File: src/rtl/shreg_pkg.sv
// Shared types and constants for the two-client shift-register scheduler.
package shreg_pkg;

   typedef enum logic [1:0] {
      IDLE  = 2'd0,
      SHIFT = 2'd1,
      DONE  = 2'd2
   } state_t;

   localparam int SHREG_WIDTH_DEFAULT = 4;
   localparam int N_CLIENTS           = 2;

endpackage

File: src/rtl/shreg_sched_rr_arb2.sv
// Two-client round-robin arbiter: on a tie the client that did not win last time wins.
module rr_arb2
   import shreg_pkg::*;
(
   input  logic [N_CLIENTS-1:0] req,
   input  logic                 last,
   output logic [N_CLIENTS-1:0] win
);

   // NOTE: give every combinational output a default first so no path leaves it unassigned (no latch).
   always_comb begin
      win = req;
      if (req == 2'b11) begin
         win = last ? 2'b01 : 2'b10;
      end
   end

endmodule

File: src/rtl/shreg_sched.sv
// Arbitrates two clients, parallel-loads the winner's word and shifts it out MSB-first.
module shreg_sched
   import shreg_pkg::*;
#(
   parameter int WIDTH = SHREG_WIDTH_DEFAULT
) (
   input  logic                 clk,
   input  logic                 rst,
   input  logic                 flush,
   input  logic [N_CLIENTS-1:0] req,
   input  logic [WIDTH-1:0]     din0,
   input  logic [WIDTH-1:0]     din1,
   output logic [N_CLIENTS-1:0] grant,
   output logic                 busy,
   output logic                 serial_out,
   output logic                 serial_valid,
   output logic                 done,
   output logic [WIDTH-1:0]     parallel_out
);

   localparam int            CW       = $clog2(WIDTH);
   localparam logic [CW-1:0] LAST_BIT = CW'(WIDTH - 1);

   state_t                 state;
   state_t                 state_nxt;
   logic [WIDTH-1:0]       sreg;
   logic [CW-1:0]          count;
   logic                   last;
   logic [N_CLIENTS-1:0]   win;

   rr_arb2 u_arb (
      .req  (req),
      .last (last),
      .win  (win)
   );

   // NOTE: sequential state uses non-blocking assignments so every flop samples pre-edge values.
   always_ff @(posedge clk or negedge rst) begin
      if (!rst) begin
         state <= IDLE;
      end else begin
         state <= state_nxt;
      end
   end

   always_comb begin
      state_nxt = state;
      if (flush) begin
         state_nxt = IDLE;
      end else begin
         case (state)
            IDLE:    if (req != '0) state_nxt = SHIFT;
            SHIFT:   if (count == LAST_BIT) state_nxt = DONE;
            DONE:    state_nxt = IDLE;
            default: state_nxt = IDLE;
         endcase
      end
   end

   always_comb begin
      busy         = (state != IDLE);
      serial_valid = (state == SHIFT);
      done         = (state == DONE);
      serial_out   = sreg[WIDTH-1];
      parallel_out = sreg;
   end

   // Holding register, bit counter, grant pulse and last-winner pointer.
   always_ff @(posedge clk or negedge rst) begin
      if (!rst) begin
         sreg  <= '0;
         count <= '0;
         grant <= '0;
         last  <= 1'b1;
      end else begin
         grant <= '0;
         if (flush) begin
            sreg  <= '0;
            count <= '0;
         end else begin
            case (state)
               IDLE: begin
                  if (win != '0) begin
                     sreg  <= win[1] ? din1 : din0;
                     count <= '0;
                     grant <= win;
                     last  <= win[1];
                  end
               end
               SHIFT: begin
                  sreg  <= {sreg[WIDTH-2:0], 1'b0};
                  count <= (count == LAST_BIT) ? '0 : count + CW'(1);
               end
               default: ;
            endcase
         end
      end
   end

endmodule
File: config.mk
export PLATFORM = ihp-sg13g2
export DESIGN_NAME = shreg_sched
export DESIGN_NICKNAME = d
export VERILOG_FILES = /design/src/rtl/shreg_pkg.sv /design/src/rtl/shreg_sched_rr_arb2.sv /design/src/rtl/shreg_sched.sv
export SDC_FILE = /design/constraint.sdc
export NUM_CORES = 1
export LEC_CHECK = 0
export ABC_AREA = 1
export BUFFER_PORTS_ARGS = -buffer_cell sg13g2_buf_2
export CORE_AREA = 25 25 88 91
export CTS_CLUSTER_SIZE = 6
export DETAILED_ROUTE_END_ITERATION = 16
export DIE_AREA = 0 0 113 116
export HOLD_SLACK_MARGIN = 0.03
export PLACE_DENSITY = 0.57
export SETUP_SLACK_MARGIN = 0.1
export SLEW_MARGIN = 5
export SYNTH_ARGS = -nofsm -noshare
export SYNTH_HDL_FRONTEND = slang
export SYNTH_SLANG_ARGS = --single-unit
File: constraint.sdc
create_clock -name clk -period 2.1 [get_ports clk]
set_input_delay 0.105 -clock clk [delete_from_list [all_inputs] [get_ports clk]]
set_output_delay 0.105 -clock clk [all_outputs]
set_load 0.02 [all_outputs]
# Word-level counts from Yosys, hierarchy flattened
# Cells that the tools add are included.
# totals
input_bits	13
wordCells	39
out_inout_bits	10
register_bits	11
# op_classes
n_mux	17
eq_ne	7
n_reduce_logical	8
bitwise	1
add_sub_neg	1
# op_table
op	count
$mux W2	11
$mux W4	3
$pmux W2 S2	2
$pmux W4 S2	1
$eq A2 B2 Y1 const B	3
$ne A3 B3 Y1 const B	2
$reduce_bool A2 Y1	3
$reduce_and A2 Y1	2
$ne A3 B2 Y1 const B	1
$reduce_and A3 Y1	1
$reduce_bool A3 Y1	1
$add A2 B1 Y2 const B	1
$eq A2 B1 Y1 const B	1
$logic_not A2 Y1	1
$not A1 Y1	1

# Longest topological paths before layout
# Gate-level depths: netlist of run 1.
# logic_depth
depth_word	6
depth_mapped	6
mapped_depth_nobuf	6

# Modules after synthesis
# Synthesis of run 1 repeated with hierarchy kept, for this count alone.
# hier_totals
hier_cells	81
area_unflattened_um2	1108.6
# modules_own_cells
mod	instances	area_per_inst_um2	cells_per_inst	seq_area_each_um2
shreg_sched	1	1050.5	76	538.9
rr_arb2	1	58.1	5	0.0

# Worst setup path after synthesis of run 1
# Ideal clock, no wire load.
# synth_path
kind	register to register
from	register state[0]
to	register count[1]
path_stages_with_launch	6
t_arrival_ns	0.654
synth_period_minus_slack_ns	0.781
slack_ns	1.319
path_cell_list	dfrbpq_1 > inv_1 > nor2_2 > nand2_1 > a21o_1 > o21ai_1
# synth_via
elab_chain_cells	3
word_cells_on_any_way	7
cone_classes	2 x eq/ne; 2 x mux; 3 x reduce/logical
# synth_rtl
item	line	source
start: declaration	shreg_sched.sv:24	state_t state;
start signal: assignment	shreg_sched.sv:42	state <= state_nxt;
$eq A2 B1 Y1 (*)	--	
named net serial_valid	shreg_sched.sv:16	output logic serial_valid,
$pmux W2 S2 / $reduce_bool A3 Y1 (equally long branches)	--	
$mux W2 / $reduce_and A2 Y1 (equally long branches)	--	
end signal: assignment	shreg_sched.sv:92	count <= (count == LAST_BIT) ? '0 : count + CW'(1);
end: declaration	shreg_sched.sv:27	logic [CW-1:0] count;
# The timed path passes the listed nets; every way through them passes the cells marked *.
# A chain may end at the register's enable or synchronous reset.

# Worst setup path in the final report of run 1
# layout_path
from	register state[1]
to	register sreg[1] (netlist: parallel_out[1])
# layout_via
elab_chain_cells	3
word_cells_on_any_way	7
cone_classes	2 x eq/ne; 2 x mux; 3 x reduce/logical
# layout_rtl
item	line	source
$eq A2 B1 Y1 / $logic_not A2 Y1 (equally long branches)	shreg_sched.sv:81	case (state)
$pmux W4 S2 (tied with other cells)	shreg_sched.sv:81	
$mux W4 / $reduce_and A2 Y1 (equally long branches)	--	
end signal: assignment	shreg_sched.sv:84	sreg <= win[1] ? din1 : din0;
end signal: assignment	shreg_sched.sv:91	sreg <= {sreg[WIDTH-2:0], 1'b0};
end: declaration	shreg_sched.sv:26	logic [WIDTH-1:0] sreg;
# Several ways; a longest one is shown, not always the timed one.

==> flow_summary.yaml, run 1 <==
worst_setup_path:
  cp_data_required_time_ps: 2140
  worstSetupPathType: "reg2reg"
  critPathCapture: "parallel_out[1]"
  crit_path_start: "state[1]"
  worst-path-stages: 5
  endpoint_kind: "flip-flop"
  cp_slowest_cell: "dfrbpq_1"
  r2r_end: "parallel_out[1]"
  crit_family: "simple AND/OR/NAND/NOR gates"
  arrival_ps: 930
  cp_cell_sequence: "nor2_2 > nand3_1 > nand2_2 > nor2b_1 > a21oi_1"
  worstReg2RegStart: "state[1]"
  cp-start-kind: "flip-flop"
  reg2reg_slack_ps: 1220
  path_buf_inv: 0
  cpPeakStageDelay_ps: 230
  reg2regPathDepth: 5
  critical_path.max_fanout: 6
global_route:
  grt_overflow: 0
  grt_max_degree: 7
  antenna_found_initial: 0
  grt_use_total: 0.0255
  grt_pass1_vias: 550
  grt_pass1_wl_mm: 3.52
layout:
  area_growth_pct: 21.8
  instances_no_fill: 103
  diodes: 0
  layout.nets: 117
  drive_gt1_frac: 0.282
place:
  place_inst: 99
  port_buffers: 22
  gp_congestion: 0.490
  dp_hpwl_mm: 1.91
routing:
  via_per_inst: 5.18
  drt-pass1-iter-count: 4
  drt-total-wl_mm: 2.23
  drtAntennaViolNets: 0
  vias: 534
  drt_iter0_drc: 51
  drc: 0
  wire_per_inst_um: 21.6
clocking:
  cts.sinks: 11
  cts_setup_buffers: 0
  cts_hold_buf: 0
  clock_latency_ps: 160
  clockBufferDepth: 2
  tritoncts: "done"
  cts-root-buf: "buf_2"
  numCtsBuffers: 3
  clkTransAtPathRegs_ps: 60
  htree_levels: 1
  cts_resized: 0
die:
  rows: 17
  core-area_mm2: 0.00401
  taps: 0
  die_h_um: 116
  io_pins: 23
  die-area_mm2: 0.0131
  initial_core_util: 0.266
  die_width_um: 113
timing:
  hold_viol_final: 0
  min_period_over_period: 0.420
  skew_ps: 0.406
  drv_fanout: 0
  rsz0062_at_grt: "false"
  final.setup.tns_ps: 0
  clock.fmax_mhz: 1130
  slew_headroom: 0.919
  setup_viol: 0
  min_period_ps: 881
  tightestPinTransition_ps: 203
  drv_slew: 0
synth:
  synth_area_mm2: 0.00107
  synthTopCellsByArea: "dfrbpq_1, nand2_1, a21oi_1"
  yosys.area.top_type: "dfrbpq_1"
  synth_nets: 90
  seq_area_frac_synth: 0.505
  yosysMostFrequentCell: "nand2_1"
  synth_top_area_frac: 0.505
  synth_flop_cell: "dfrbpq_1"
  synth-seq-cells: 11
  synthCells: 77
  synth_cell_type_count: 14
  synth_area_per_cell_um2: 13.9
  yosys_warnings: 1
  synthTopCellsByCount: "nand2_1, dfrbpq_1, inv_1, a21oi_1, nand3_1"
outcome:
  status: "complete, no violations"
min_path:
  hold_start: "req[0]"
  min_path_type: "in2reg"
pwr:
  p_leak_nw: 173
  worst_ir_drop_vdd_mv: 1.13
  total_power_mw: 0.588
  power_density_mw_per_mm2: 452
run:
  cap_viol_max_count: 0
cell type report:
type / instances / area (um^2)
Sequential cell: 11 / 539
Multi-Input combinational cell: 54 / 461
Timing Repair Buffer: 23 / 207
Inverter: 11 / 59.9
Fill cell: 280 / 2710
Clock inverter: 1 / 5.44
Clock buffer: 3 / 27.2
sequential cells by signal, summed over array words and instances (netlist names):
signal,flops
state,2
count,2
grant,2
parallel_out,4
last,1
metrics by stage:
stage | hold slack, ps | setup WS (ps) | utilization | instance area (um^2)
after floorplan | 202 | 1320 | - | 1070
after global placement | 284 | 1270 | 0.316 | 1270
after detailed placement | 289 | 1230 | 0.316 | 1270
after CTS | 120 | 1210 | 0.324 | 1300
after global routing | 124 | 1090 | 0.324 | 1300
final | 125 | 1220 | 0.324 | 1300
tightest hold or removal path: cells and delay by family:
family	cells	cell delay (ps)
buffers and inverters	1	70
AND/OR/NAND/NOR	2	90
routing by layer:
metal | wire, um | vias up | part of all wire | track usage
Metal1 | - | 304 | - | -
Metal2 | 1320 | 222 | 0.59 | 0.0696
Metal3 | 878 | 8 | 0.39 | 0.0358
Metal4 | 33 | 0 | 0.015 | 0
Metal5 | 0 | - | 0 | 0
report_power, final:
part           total (mW)  switching, mW  internal, mW
clock network      0.0738         0.0436        0.0300
registers           0.365         0.0212         0.344
logic               0.149         0.0893        0.0594
cells by family after synthesis:
logic type	Yosys count	share of synthesized area
AND/OR/NAND/NOR	42	0.327
AO/OA/AOI/OAI	12	0.105
buffers and inverters	12	0.0629
flip-flops	11	0.505
worst min path at each step:
stage / endpoint / slack [ps] / cells after the start
6_report: grant[0] / 120 / 3
3_5_place_dp: last / 290 / 2
3_3_place_gp: last / 280 / 2
5_1_grt: grant[0] / 120 / 3
4_1_cts: grant[0] / 120 / 3
2_1_floorplan: count[0] / 200 / 0
placed cells by master (no fill, tap or decap):
| cell type | netlist | routed |
|---|---|---|
| a21o_1 | 1 | 1 |
| dfrbpq_1 | 11 | 11 |
| nor3_1 | 1 | 1 |
| inv_1 | 11 | 12 |
| nor2_2 | 3 | 3 |
| nand3_1 | 8 | 8 |
| nor2_1 | 5 | 5 |
| buf_2 | 0 | 25 |
| nand2_1 | 17 | 17 |
| nor2b_1 | 5 | 5 |
| nand2_2 | 1 | 1 |
| nand2b_1 | 2 | 2 |
| a21oi_1 | 8 | 8 |
| buf_1 | 1 | 1 |
| o21ai_1 | 3 | 3 |
Power figures use the tool's default switching activity.
==> inputs of run 2 (changes only) <==
ABC_AREA = 0   (was 1)
PLACE_DENSITY = 0.58   (was 0.57)
clock period = 0.9 ns   (was 2.1 ns; I/O delays follow)
==> run 2 against run 1 <==
- non-clock buffer count is 13 higher
- sequential cell count unchanged
- final cell count is 0.97% lower
- total power is 85% higher
- synthesized cell count fell by 14%
- clock skew increased by 1.6 ps
- largest cell class unchanged
- largest power group unchanged
==> flow_summary.yaml, run 2 <==
timing:
  slew_headroom: 0.953
  min_period_ps: 823
  drv_slew: 0
  min_period_over_period: 0.915
  final.setup.tns_ps: 0
  clock.fmax_mhz: 1210
  skew_ps: 1.99
  tightestPinTransition_ps: 118
  rsz0062_at_grt: "true"
  hold_viol_final: 0
  drv_fanout: 0
  setup_viol: 0
routing:
  vias: 547
  drt-pass1-iter-count: 4
  wl_metal3_mm: 1.04
  wirelength_metal2_mm: 1.31
  wl_metal4_um: 48
  wire_per_inst_um: 23.5
  drc: 0
  drtAntennaViolNets: 0
  via_per_inst: 5.36
  drt-total-wl_mm: 2.40
  drt_iter0_drc: 35
place:
  dp_hpwl_mm: 1.91
  place_inst: 89
  port_buffers: 22
  gp_congestion: 0.501
clocking:
  cts-root-buf: "buf_2"
  clkTransAtPathRegs_ps: 70
  tritoncts: "done"
  numCtsBuffers: 3
  clock_latency_ps: 160
  cts.sinks: 11
  htree_levels: 1
  clockBufferDepth: 2
synth:
  synth_nets: 79
  yosys_warnings: 1
  synth_flop_cell: "dfrbpq_1"
  yosysMostFrequentCell: "dfrbpq_1"
  synthTopCellsByCount: "dfrbpq_1, nand2_1, a21oi_1"
  yosys.area_share.xor_xnor: 0
  synth_area_per_cell_um2: 16.7
  synth_top_area_frac: 0.489
  synth_cell_type_count: 23
  yosys.area.top_type: "dfrbpq_1"
  synth_comb_area_leader: "simple AND/OR/NAND/NOR gates"
  synth-seq-cells: 11
  synthMuxAreaShare: 0.0526
  synthTopCellsByArea: "dfrbpq_1, nand2_1, a21oi_1"
  synth_compound_area_frac: 0.123
  synth_area_mm2: 0.00110
  synthCells: 66
  synthSimpleGateAreaFrac: 0.260
  seq_area_frac_synth: 0.489
die:
  die_width_um: 113
  die-area_mm2: 0.0131
  io_pins: 23
  taps: 0
  core-area_mm2: 0.00401
  rows: 17
  initial_core_util: 0.275
  die_h_um: 116
run:
  cap_viol_max_count: 0
outcome:
  status: "complete, no violations"
worst_setup_path:
  worstSetupPathType: "reg2reg"
  cp_cell_sequence: "nand2b_1 > nand2_2 > mux2_1 > a221oi_1"
  worstReg2RegStart: "last"
  critical_path.max_fanout: 4
  arrival_ps: 850
  r2r_end: "parallel_out[3]"
  reg2reg_slack_ps: 80
  endpoint_kind: "flip-flop"
  path_buf_inv: 0
  cp_slowest_cell: "dfrbpq_2"
  crit_family: "flip-flops"
  reg2regPathDepth: 4
  cpPeakStageDelay_ps: 200
  cp-start-kind: "flip-flop"
  cp_data_required_time_ps: 930
pwr:
  p_comb_frac: 0.176
  clockPowerShare: 0.159
  p_leak_nw: 164
  p_sw_mw: 0.215
  internal-power_mw: 0.872
  worst_ir_drop_vdd_mv: 9.12
  pwr-share-seq: 0.665
  p_sw_frac: 0.198
  power_density_mw_per_mm2: 751
global_route:
  grt_pass1_vias: 599
  grt_pass1_wl_mm: 3.73
  grt_use_total: 0.0268
  grt_max_degree: 9
  antenna_found_initial: 0
  grt_overflow: 0
layout:
  diodes: 0
  area_growth_pct: 31.2
  final_common_cell: "buf_2"
  final_core_util: 0.361
  drive_gt1_frac: 0.392
  layout_common_cells: "buf_2, nand2_1, dfrbpq_1, buf_1"
  largest_reg_flops: 4
  instances_no_fill: 102
  layout.nets: 116
min_path:
  min_path_type: "in2async"
## run 2: cell type report
type,instances,area (um^2)
Fill cell,280,2560
Inverter,4,21.8
Clock inverter,1,5.44
Sequential cell,11,544
Multi-Input combinational cell,47,501
Timing Repair Buffer,36,348
Clock buffer,3,27.2
## run 2: routing by layer
metal	vias to the layer above	global-route usage	part of all wire
Metal1	306	-	-
Metal3	6	0.0431	0.43
Metal2	235	0.0665	0.55
Metal5	-	0	0
Metal4	0	0	0.020
## run 2: metrics by stage
stage	setup slack [ps]	power [mW]	hold slack [ps]	cell area, um^2
floorplan	117	0.835	121	1100
global placement	64.2	0.893	213	1280
detailed placement	35.4	0.895	214	1280
CTS	71.4	1.09	63.2	1420
global route	47.4	1.13	64.5	1450
finish	76.6	1.09	68.9	1450
## run 2: cells by family (layout without fill, tap and decap cells)
group,Yosys count,in the layout
flops,11,11
mux,3,3
buf+inv,8,44
simple gates,31,31
compound gates,13,13
## run 2: power by group through the flow
stage	Combinational (mW)	Clock, mW	Sequential, mW
floorplan	0.0945	0	0.741
global placement	0.158	0	0.735
detailed placement	0.160	0	0.736
CTS	0.189	0.181	0.723
global route	0.210	0.199	0.725
finish	0.191	0.173	0.723
## run 2: how the worst max path moves through the flow
stage,start,to,slack [ps],cells past startpoint
after floorplan,state[0],parallel_out[1],120,6
after global placement,last,parallel_out[1],60,4
after detailed placement,last,parallel_out[3],40,4
after CTS,last,parallel_out[3],70,4
after global routing,last,parallel_out[3],50,4
final,last,parallel_out[3],80,4
## run 2: what timing repair did
| action | 4_1_cts | 5_1_grt |
|---|---|---|
| hold endpoints to repair | 2 | 0 |
| setup endpoints to repair | 6 | 10 |
| pin swaps | 4 | 3 |
| setup buffers | 4 | 2 |
| resized for setup | 6 | 3 |
| hold buffers | 3 | 0 |
==> inputs of run 3 (changes only) <==
ABC_CLOCK_PERIOD_IN_PS = 900   (was default)
REMOVE_ABC_BUFFERS = 1   (was default)
==> run 3 against run 2 <==
- core utilization grew 0.41 points
- sequential cell count stayed put
- count of clock-buffer cells in the layout unchanged
- setup slack better by 7.4 ps
- clock power hardly changed
==> flow_summary.yaml, run 3 (synthesized netlist as in run 2, its figures left out) <==
routing:
  drt_iter0_drc: 26
  wl_metal3_um: 627
  drt-pass1-iter-count: 3
  drtAntennaViolNets: 0
  vias: 518
  wire_per_inst_um: 23.6
  drc: 0
  wl_metal4_um: 17
  drt-total-wl_mm: 2.40
  wirelength_metal2_mm: 1.76
  via_per_inst: 5.08
layout:
  instances_no_fill: 102
  fillers: 270
  final_common_cell: "buf_2"
  diodes: 0
  area_growth_pct: 32.7
  drive_gt1_frac: 0.431
  seqCellArea_um2: 544
  layout.nets: 116
  multiInputGateArea_um2: 503
  largest_reg_flops: 4
  layout_common_cells: "buf_2, nand2_1, buf_1, dfrbpq_1"
worst_setup_path:
  cp-start-kind: "flip-flop"
  worstSetupPathType: "reg2reg"
  endpoint_kind: "flip-flop"
  cp_data_required_time_ps: 960
  cp_slowest_cell: "dfrbpq_2"
  cpPeakStageDelay_ps: 210
  cp_cell_sequence: "nand2b_2 > buf_2 > buf_2 > nor2_2 > a21oi_2 > nor2_2"
  arrival_ps: 880
  critical_path.max_fanout: 7
run:
  cap_viol_max_count: 0
pwr:
  p_leak_nw: 166
  worst_ir_drop_vdd_mv: 10.0
  power_density_mw_per_mm2: 749
place:
  port_buffers: 22
  dp_hpwl_mm: 1.86
  place_inst: 89
  gp_congestion: 0.472
timing:
  clock.fmax_mhz: 1230
  hold_viol_final: 0
  min_period_ps: 816
  rsz0062_at_grt: "true"
  skew_ps: 16.0
  final.setup.tns_ps: 0
  setup_viol: 0
  min_period_over_period: 0.907
  slew_headroom: 0.945
  drv_fanout: 0
  drv_slew: 0
  tightestPinTransition_ps: 139
min_path:
  min_path_type: "in2reg"
die:
  taps: 0
  initial_core_util: 0.275
  die_width_um: 113
  io_pins: 23
  die-area_mm2: 0.0131
  core-area_mm2: 0.00401
  rows: 17
  die_h_um: 116
global_route:
  grt_pass1_wl_mm: 3.65
  grt_pass1_vias: 512
  antenna_found_initial: 0
  grt_overflow: 0
  grt_use_total: 0.0268
  grt_max_degree: 9
clocking:
  tritoncts: "done"
  numCtsBuffers: 3
  cts.sinks: 11
  clkTransAtPathRegs_ps: 80
  cts-root-buf: "buf_2"
  clock_latency_ps: 170
  htree_levels: 1
  clockBufferDepth: 2
outcome:
  status: "complete, no violations"
run 3: area by class of cell:
type                       count  area share
sequential                    11       0.372
multi-input combinational     47       0.343
timing repair buffer          36       0.247
clock buffer                   3      0.0186
inverter                       4      0.0161
clock inverter                 1     0.00372
run 3: layer usage:
| metal | share of wire | track usage | vias to the layer above |
|---|---|---|---|
| Metal5 | 0 | 0 | - |
| Metal4 | 0.0071 | 0 | 0 |
| Metal3 | 0.26 | 0.0263 | 4 |
| Metal2 | 0.73 | 0.0876 | 208 |
| Metal1 | - | - | 306 |
run 3: report_power, final:
| part | switching, mW | internal, mW |
|---|---|---|
| clock | 0.105 | 0.0701 |
| sequential | 0.0178 | 0.706 |
| combinational | 0.0961 | 0.102 |
| total | 0.219 | 0.878 |
run 3: timing repair:
| item | in CTS | in global routing |
|---|---|---|
| hold endpoints to repair | 4 | 0 |
| pin swaps | 3 | 2 |
| hold buffers | 1 | 0 |
| setup endpoints to repair | 7 | 12 |
| resized for setup | 6 | 8 |
| setup buffers | 8 | 0 |
run 3: critical path: cells and delay by family (launching register included):
family                 cells  cell delay (ps)
AOI/OAI and AO/OA          1               40
and+or+nand+nor            3              260
DFF                        1              210
buffers and inverters      2              190
run 3: stage by stage:
step	util	instance area (um^2)	setup WS, ps	hold WS, ps	power, mW
2_1_floorplan	-	1040	122	101	0.820
3_3_place_gp	0.319	1280	94.8	214	0.891
3_5_place_dp	0.319	1280	71.3	216	0.894
4_1_cts	0.353	1420	86.9	69.1	1.09
5_1_grt	0.365	1460	7.77	64.9	1.15
6_report	0.365	1460	84.1	77.0	1.10
run 3: path summary, 6_finish.rpt:
check	start	endpoint	slack, ps	depth (start not counted)
max	state[1]	count[0]	80	6
min	req[1]	grant[0]	80	2
max reg2reg	state[1]	count[0]	80	6
min reg2reg	parallel_out[0]	parallel_out[0]	320	2
max in group asynchronous	rst	grant[0]	580	2
min in group asynchronous	rst	state[1]	120	1
